==> src/rtl/adder_multicycle.sv <==
// Multi-cycle adder/subtractor: one SLICE-bit slice per clock, LSB first, with a registered inter-slice carry.
// Optional signed-overflow output is compiled in when ADDER_OVERFLOW_EN is defined.
module adder_multicycle #(
  parameter int unsigned WIDTH = 16,
  parameter int unsigned SLICE = 4
) (
  input  logic             clk,
  input  logic             rst_n,
  input  logic             inValid,
  output logic             outReady,
  input  logic [WIDTH-1:0] inA,
  input  logic [WIDTH-1:0] inB,
  input  logic             inCarry,
  input  logic             inSub,
  output logic             outValid,
  input  logic             inReady,
  output logic [WIDTH-1:0] outSum,
  output logic             outCarry,
  output logic             outOverflow
);

  localparam int unsigned N     = WIDTH / SLICE;
  localparam int unsigned IDX_W = (N > 1) ? $clog2(N) : 1;
  localparam logic [IDX_W-1:0] LAST_IDX = IDX_W'(N - 1);

  typedef enum logic [1:0] {
    IDLE = 2'd0,
    RUN  = 2'd1,
    DONE = 2'd2
  } state_e;

  state_e           state_q, state_d;
  logic [WIDTH-1:0] a_q, a_d;
  logic [WIDTH-1:0] b_q, b_d;
  logic             carry_q, carry_d;
  logic [IDX_W-1:0] idx_q, idx_d;
  logic [WIDTH-1:0] sum_q, sum_d;
  logic             cout_q, cout_d;
  logic             valid_q, valid_d;
  logic             ready_q, ready_d;

  // Slice adder: operands are shifted right each RUN cycle so the active slice is always at the bottom.
  logic [SLICE:0]   slice_ext_c;
  logic [SLICE-1:0] slice_sum_c;
  logic             slice_cout_c;

  assign slice_ext_c  = (SLICE+1)'(a_q[SLICE-1:0]) + (SLICE+1)'(b_q[SLICE-1:0]) + (SLICE+1)'(carry_q);
  assign slice_sum_c  = slice_ext_c[SLICE-1:0];
  assign slice_cout_c = slice_ext_c[SLICE];

`ifdef ADDER_OVERFLOW_EN
  logic ovf_q, ovf_d;
  logic slice_cin_msb_c;
  logic slice_ovf_c;

  // Carry into the slice MSB recovered from the MSB sum bit; only meaningful on the last slice.
  assign slice_cin_msb_c = a_q[SLICE-1] ^ b_q[SLICE-1] ^ slice_sum_c[SLICE-1];
  assign slice_ovf_c     = slice_cin_msb_c ^ slice_cout_c;
`endif

  // Next-state and datapath update
  always_comb begin
    state_d = state_q;
    a_d     = a_q;
    b_d     = b_q;
    carry_d = carry_q;
    idx_d   = idx_q;
    sum_d   = sum_q;
    cout_d  = cout_q;
`ifdef ADDER_OVERFLOW_EN
    ovf_d   = ovf_q;
`endif

    case (state_q)
      IDLE: begin
        if (inValid) begin
          state_d = RUN;
          a_d     = inA;
          b_d     = inSub ? ~inB : inB;
          carry_d = inCarry ^ inSub;
          idx_d   = '0;
        end
      end
      RUN: begin
        a_d     = a_q >> SLICE;
        b_d     = b_q >> SLICE;
        carry_d = slice_cout_c;
        sum_d   = (sum_q >> SLICE) | (WIDTH'(slice_sum_c) << (WIDTH - SLICE));
        idx_d   = idx_q + IDX_W'(1);
        if (idx_q == LAST_IDX) begin
          state_d = DONE;
          cout_d  = slice_cout_c;
`ifdef ADDER_OVERFLOW_EN
          ovf_d   = slice_ovf_c;
`endif
        end
      end
      DONE: begin
        if (inReady) begin
          state_d = IDLE;
        end
      end
      default: begin
        state_d = IDLE;
      end
    endcase

    valid_d = (state_d == DONE);
    ready_d = (state_d == IDLE);
  end

  always_ff @(posedge clk or negedge rst_n) begin
    if (!rst_n) begin
      state_q <= IDLE;
      a_q     <= '0;
      b_q     <= '0;
      carry_q <= 1'b0;
      idx_q   <= '0;
      sum_q   <= '0;
      cout_q  <= 1'b0;
      valid_q <= 1'b0;
      ready_q <= 1'b1;
    end else begin
      state_q <= state_d;
      a_q     <= a_d;
      b_q     <= b_d;
      carry_q <= carry_d;
      idx_q   <= idx_d;
      sum_q   <= sum_d;
      cout_q  <= cout_d;
      valid_q <= valid_d;
      ready_q <= ready_d;
    end
  end

`ifdef ADDER_OVERFLOW_EN
  always_ff @(posedge clk or negedge rst_n) begin
    if (!rst_n) begin
      ovf_q <= 1'b0;
    end else begin
      ovf_q <= ovf_d;
    end
  end

  assign outOverflow = ovf_q;
`else
  assign outOverflow = 1'b0;
`endif

  assign outReady = ready_q;
  assign outValid = valid_q;
  assign outSum   = sum_q;
  assign outCarry = cout_q;

endmodule

==> config.mk <==
export PLATFORM = ihp-sg13g2
export DESIGN_NAME = adder_multicycle
export DESIGN_NICKNAME = d
export VERILOG_FILES = /design/src/rtl/adder_multicycle.sv
export SDC_FILE = /design/constraint.sdc
export NUM_CORES = 1
export LEC_CHECK = 0
export BUFFER_PORTS_ARGS = -buffer_cell sg13g2_buf_2
export CAP_MARGIN = 10
export CORE_ASPECT_RATIO = 2
export CORE_UTILIZATION = 30
export CTS_CLUSTER_DIAMETER = 150
export CTS_CLUSTER_SIZE = 5
export DETAILED_ROUTE_END_ITERATION = 8
export PLACE_DENSITY = 0.56
export SYNTH_ARGS = -nofsm -noshare
export SYNTH_HDL_FRONTEND = slang
export SYNTH_SLANG_ARGS = --single-unit
==> constraint.sdc <==
create_clock -name clk -period 1.1 [get_ports clk]
set_clock_uncertainty 0.05 [all_clocks]
set_input_delay 0.055 -clock clk [delete_from_list [all_inputs] [get_ports clk]]
set_output_delay 0.055 -clock clk [all_outputs]
set_load 0.005 [all_outputs]
# --- Word-level counts from Yosys, hierarchy flattened ---
# Cells that the tools add are included.
totals:
  regBits: 56
  inputBits: 38
  wordCells: 38
  output_inout_bits: 20
op_classes:
  n_addsub: 3
  eq_ne: 5
  reduce_logical: 5
  bitwise: 3
  n_mux: 13
ops:
  columns: ["operator", "n"]
  rows:
  - ["16-bit one-hot mux with 2 select lines", 2]
  - ["16-bit 2-to-1 mux", 3]
  - ["16-bit inverter", 1]
  - ["12-bit by 16-bit OR with 16-bit output", 1]
  - ["2-bit 2-to-1 mux", 4]
  - ["2-bit == test, second input constant", 3]
  - ["2-bit one-hot mux with 3 select lines", 1]
  - ["4-bit by 4-bit adder with 5-bit output", 1]
  - ["5-bit by 1-bit adder with 5-bit output", 1]
  - ["2-bit logical NOT", 2]
  - ["2-bit one-hot mux with 2 select lines", 1]
  - ["2-bit AND reduction", 2]
  - ["2-bit by 1-bit adder with 2-bit output, second input constant", 1]
  - ["2-bit by 1-bit == test with 1-bit output, second input constant", 1]
  - ["2-bit inequality test, second input constant", 1]
  - ["1-bit one-hot mux with 2 select lines", 1]
  - ["2-bit nonzero test", 1]
  - ["1-bit 2-to-1 mux", 1]
  - ["1-bit XOR", 1]

# --- Logic depth before layout (Yosys ltp) ---
logic_depth:
  ltp_word: 4
  ltp_mapped: 7
  ltp_nobuf: 5

# --- Worst setup path before layout ---
# Ideal clock, no wire load.
synth_timing:
  kind: "register to register"
  from: "register b_q[0]"
  to: "register carry_q"
  stages_incl_launch_ff: 6
  setup_time_ns: 0.117
  period_less_slack_ns: 0.901
  path_buffers: 0
  setup_slack_ns: 0.199
  arrival_time_ns: 0.734
  t_required_ns: 0.933
  path_cell_list: "dfrbpq_1 -> a21oi_2 -> nor3_2 -> a21oi_1 -> a22oi_1 -> a21o_1"
synth_via:
  elab_chain_cells: 3
synth_rtl:
  columns: ["item", "line_no", "rtl"]
  rows:
  - ["start: declaration", "34", "logic [WIDTH-1:0] b_q, b_d;"]
  - ["start signal: assignment", "116", "b_q <= '0;"]
  - ["start signal: assignment", "126", "b_q <= b_d;"]
  - ["4-bit by 4-bit adder with 5-bit output", "47", "assign slice_ext_c = (SLICE+1)'(a_q[SLICE-1:0]) + (SLICE+1)'(b_q[SLICE-1:0]) + (SLICE+1)'(carry_q);"]
  - ["5-bit by 1-bit adder with 5-bit output", "47", null]
  - ["1-bit one-hot mux with 2 select lines", "74", "case (state_q)"]
  - ["end signal: assignment", "127", "carry_q <= carry_d;"]
  - ["end: declaration", "35", "logic carry_q, carry_d;"]
# Every way passes these cells.
# A chain may end at the register's enable or synchronous reset.

# --- Worst setup path after layout ---
layout_timing:
  from: "register a_q[0]"
  to: "register carry_q"
layout_via:
  elab_chain_cells: 3
layout_rtl:
  columns: ["item", "line_no", "rtl"]
  rows:
  - ["start: declaration", "33", "logic [WIDTH-1:0] a_q, a_d;"]
  - ["start signal: assignment", "115", "a_q <= '0;"]
  - ["start signal: assignment", "125", "a_q <= a_d;"]
  - ["4-bit by 4-bit adder with 5-bit output", "47", null]
  - ["5-bit by 1-bit adder with 5-bit output", "47", null]
  - ["1-bit one-hot mux with 2 select lines", "74", null]
# Every way passes these cells.

==> summary.md <==
| Metric | Value |
|---|---|
| DIE WIDTH | 128 um |
| Worst hold-check path type | in -> reg |
| Routed wire per std cell | 29.3 um |
| Largest net degree at the start of global routing | 9 |
| Setup Viol. Count Final | 0 |
| Startpoint Class | flop |
| Max-slew violations | 0 |
| Post-synthesis net count | 318 |
| Grt ovf | 0 |
| Finished Cell Area | 6030 um^2 |
| Register share of total power | 54.8% |
| Internal power | 0.00588 W |
| Proportion of layout cells with a drive suffix above 1 | 23.4% |
| Slowest-stage cell, CP | dfrbpq_1 |
| Post-route DRC | 0 |
| Status | completed |
| Via density | 6.38 |
| DP Area | 5790 um^2 |
| Vias in the first global route | 2,456 |
| H-tree level count | 3 |
| MaxCap Viol Count | 0 |
| Arr. time, crit path | 1020 ps |
| Final period util | 91.9% |
| Switch share | 27.8% |
| Synth cell types | 28 |
| Drt total wl | 11,000 um |
| Metal3 routed WL | 4180 um |
| Post-CTS setup buffer count | 0 |
| Post-Place Cells | 365 |
| Rel. slew slack | 90.0% |
| RePlAce Congestion | 0.472 |
| Final cell count without fillers | 376 |
| ANT cells | 0 |
| NumNets Final | 415 |
| Number of buffers and inverters on the critical path | 0 |
| NetSw | 0.00226 W |
| Worst Setup End Kind | flop |
| Num CTS Buffers | 9 |
| WL Metal4 | 314 um |
| Tmin final | 1010 ps |
| Critical path, cell by cell | a21oi_2, nor3_2, a21oi_1, a22oi_1, a21o_1 |
| RSZ-0062 raised after global routing | no |
| Delay of the slowest cell on the worst path | 240 ps |
| Clk slew on worst S/H paths | 30 ps |
| Die height | 220 um |
| Initial DRC count | 149 |
| Fin worst setup slack | 88.7 ps |
| Clock Tree Root | buf_8 |
| Core Footprint | 16,700 um^2 |
| Max IR drop VDD | 0.00989 V |
| Max Root-Sink Buffers | 2 |
| Leakage power | 692 nW |
| Synth Warn # | 1 |
| Pre-Repair DR Iteration Count | 4 |
| Initial Util | 30.8% |
| Final Hold Vio Count | 0 |
| Clk sinks | 55 |
| Initial antenna violation count | 0 |
| Die ar. | 28,100 um^2 |
| Top-area cell type share of the netlist area | 52.4% |
| F_max | 989 MHz |
| CP Data Required Time | 1110 ps |
| Port Buf Inserts | 56 |
| Setup TNS Final | 0 ps |
| IO Count | 58 |
| Fillers | 1,114 |
| Max-fanout violation count | 0 |
| Max FO, Critical Path | 5 |
| Commonest non-fill, non-tap cell in the layout | buf_2 |
| Comb pwr share | 31.9% |
| Post-DRT Antenna Nets | 0 |
| First-pass GRT wire length | 17,000 um |
| Synth-to-layout area growth | 17.2% |
| Largest cells by area after synthesis | dfrbpq_1, a22oi_1, o21ai_1, mux2_1, xnor2_1 |
| Via count | 2,398 |
| Tap cells | 0 |
| CP delay by family, top | compound AO/OA/AOI/OAI gates |
| Sequential-to-total area share from yosys stat | 52.4% |
| Skew-Pair Late Insertion Delay | 180 ps |
| Post-synth top area cell | dfrbpq_1 |
| PD cells | 1350 nW/um^2 |
| Post-Syn Area | 5150 um^2 |
| Pre-CTS setup slack | 54.4 ps |
| Flops & latches, synth | 55 |
| Gate Count Post-Synth | 280 |
| CTS tree | built |
| Clk pwr share | 13.3% |
| Mean Syn Cell Area | 18.4 um^2 |
| Setup Crit Path Kind | reg -> reg |
| WL Metal2 | 6530 um |
| Commonest non-fill, non-tap cells in the layout | buf_2, dfrbpq_1, o21ai_1 |
| Post-DP HPWL | 8760 um |
| GRT Total Usage | 5.60% |
| Worst-Margin Slew | 250 ps |
| Row count | 48 |
-- cell families after synthesis --
family                    count (synthesis)  synth area share [%]
DFF                                      55                  52.4
buffers and inverters                    27                  6.35
other                                     1                 0.141
and+or+nand+nor                          47                  7.86
xor gates and xnor gates                 24                  6.77
AOI/OAI and AO/OA                       112                  21.6
muxes                                    14                  4.94
-- metal layers --
layer   GRT usage [%]  vias up  share of wire, %
Metal1              -     1244                 -
Metal2           15.8     1105                59
Metal3           7.31       49                38
Metal4          0.165        0               2.8
Metal5              0        -                 0
-- flip-flops by register name (all words and copies together), names as in the netlist --
signal	count
a_q	16
b_q	16
outSum	16
idx_q	2
state_q	2
carry_q	1
outCarry	1
outReady	1
-- synth_stat cells --
cell type,instances
nor3_2,1
nand2b_1,9
buf_2,7
mux2_1,14
buf_4,4
buf_8,3
tielo,1
nand2_1,20
o21ai_1,52
nor3_1,1
a21oi_1,12
nor2b_2,1
inv_8,1
buf_1,6
dfrbpq_1,55
nor2_1,5
xor2_1,12
inv_1,5
a22oi_1,44
xnor2_1,12
buf_16,1
nand3_1,1
a21o_1,3
nor2_2,1
a21oi_2,1
nand2_2,6
and2_1,1
or2_1,1
-- stage by stage --
step	total power, W	hold WS [ps]	util [%]
after floorplan	0.00611	86.9	-
after global placement	0.00699	183	34.6
after detailed placement	0.00708	182	34.6
after CTS	0.00819	21.4	36.0
after global routing	0.00862	25.2	36.1
final	0.00814	40.4	36.1
-- worst min-delay path: cells and delay by family --
family,cells,cell delay (ps)
compound gates,2,120
buf+inv,1,60
-- area by class of cell --
type / instances / area (um^2) / share of cell area (%)
inverters: 6 / 45.4 / 0.752
flip-flops and latches: 55 / 2700 / 44.7
multi-input cells: 197 / 2120 / 35.2
tie cells: 1 / 7.26 / 0.120
clock inverters: 1 / 5.44 / 0.0903
repair buffers: 107 / 940 / 15.6
clock buffers: 9 / 212 / 3.52
-- worst paths after layout --
kind                       startpoint    endpoint  slack, ps  cells after the start
hold reg to reg            outSum[13]  outSum[13]        250                      2
hold / removal                 inA[6]      a_q[6]         40                      3
setup reg to reg               a_q[0]     carry_q         90                      5
setup / recovery               a_q[0]     carry_q         90                      5
max in group asynchronous       rst_n      b_q[7]        540                      3
min in group asynchronous       rst_n     carry_q         70                      1
-- power groups by stage --
stage / logic [W] / clock network (W) / registers [W]
floorplan: 0.00175 / 0 / 0.00436
global placement: 0.00252 / 0 / 0.00447
finish: 0.00260 / 0.00108 / 0.00446
CTS: 0.00260 / 0.00112 / 0.00447
detailed placement: 0.00258 / 0 / 0.00450
global route: 0.00289 / 0.00118 / 0.00455
-- what timing repair did --
item,CTS,global route
hold endpoints to repair,1,0
endpoints found under the setup margin,0,4
hold buffers,1,0
gates resized for setup,0,3
(Power assumes the default switching activity.)
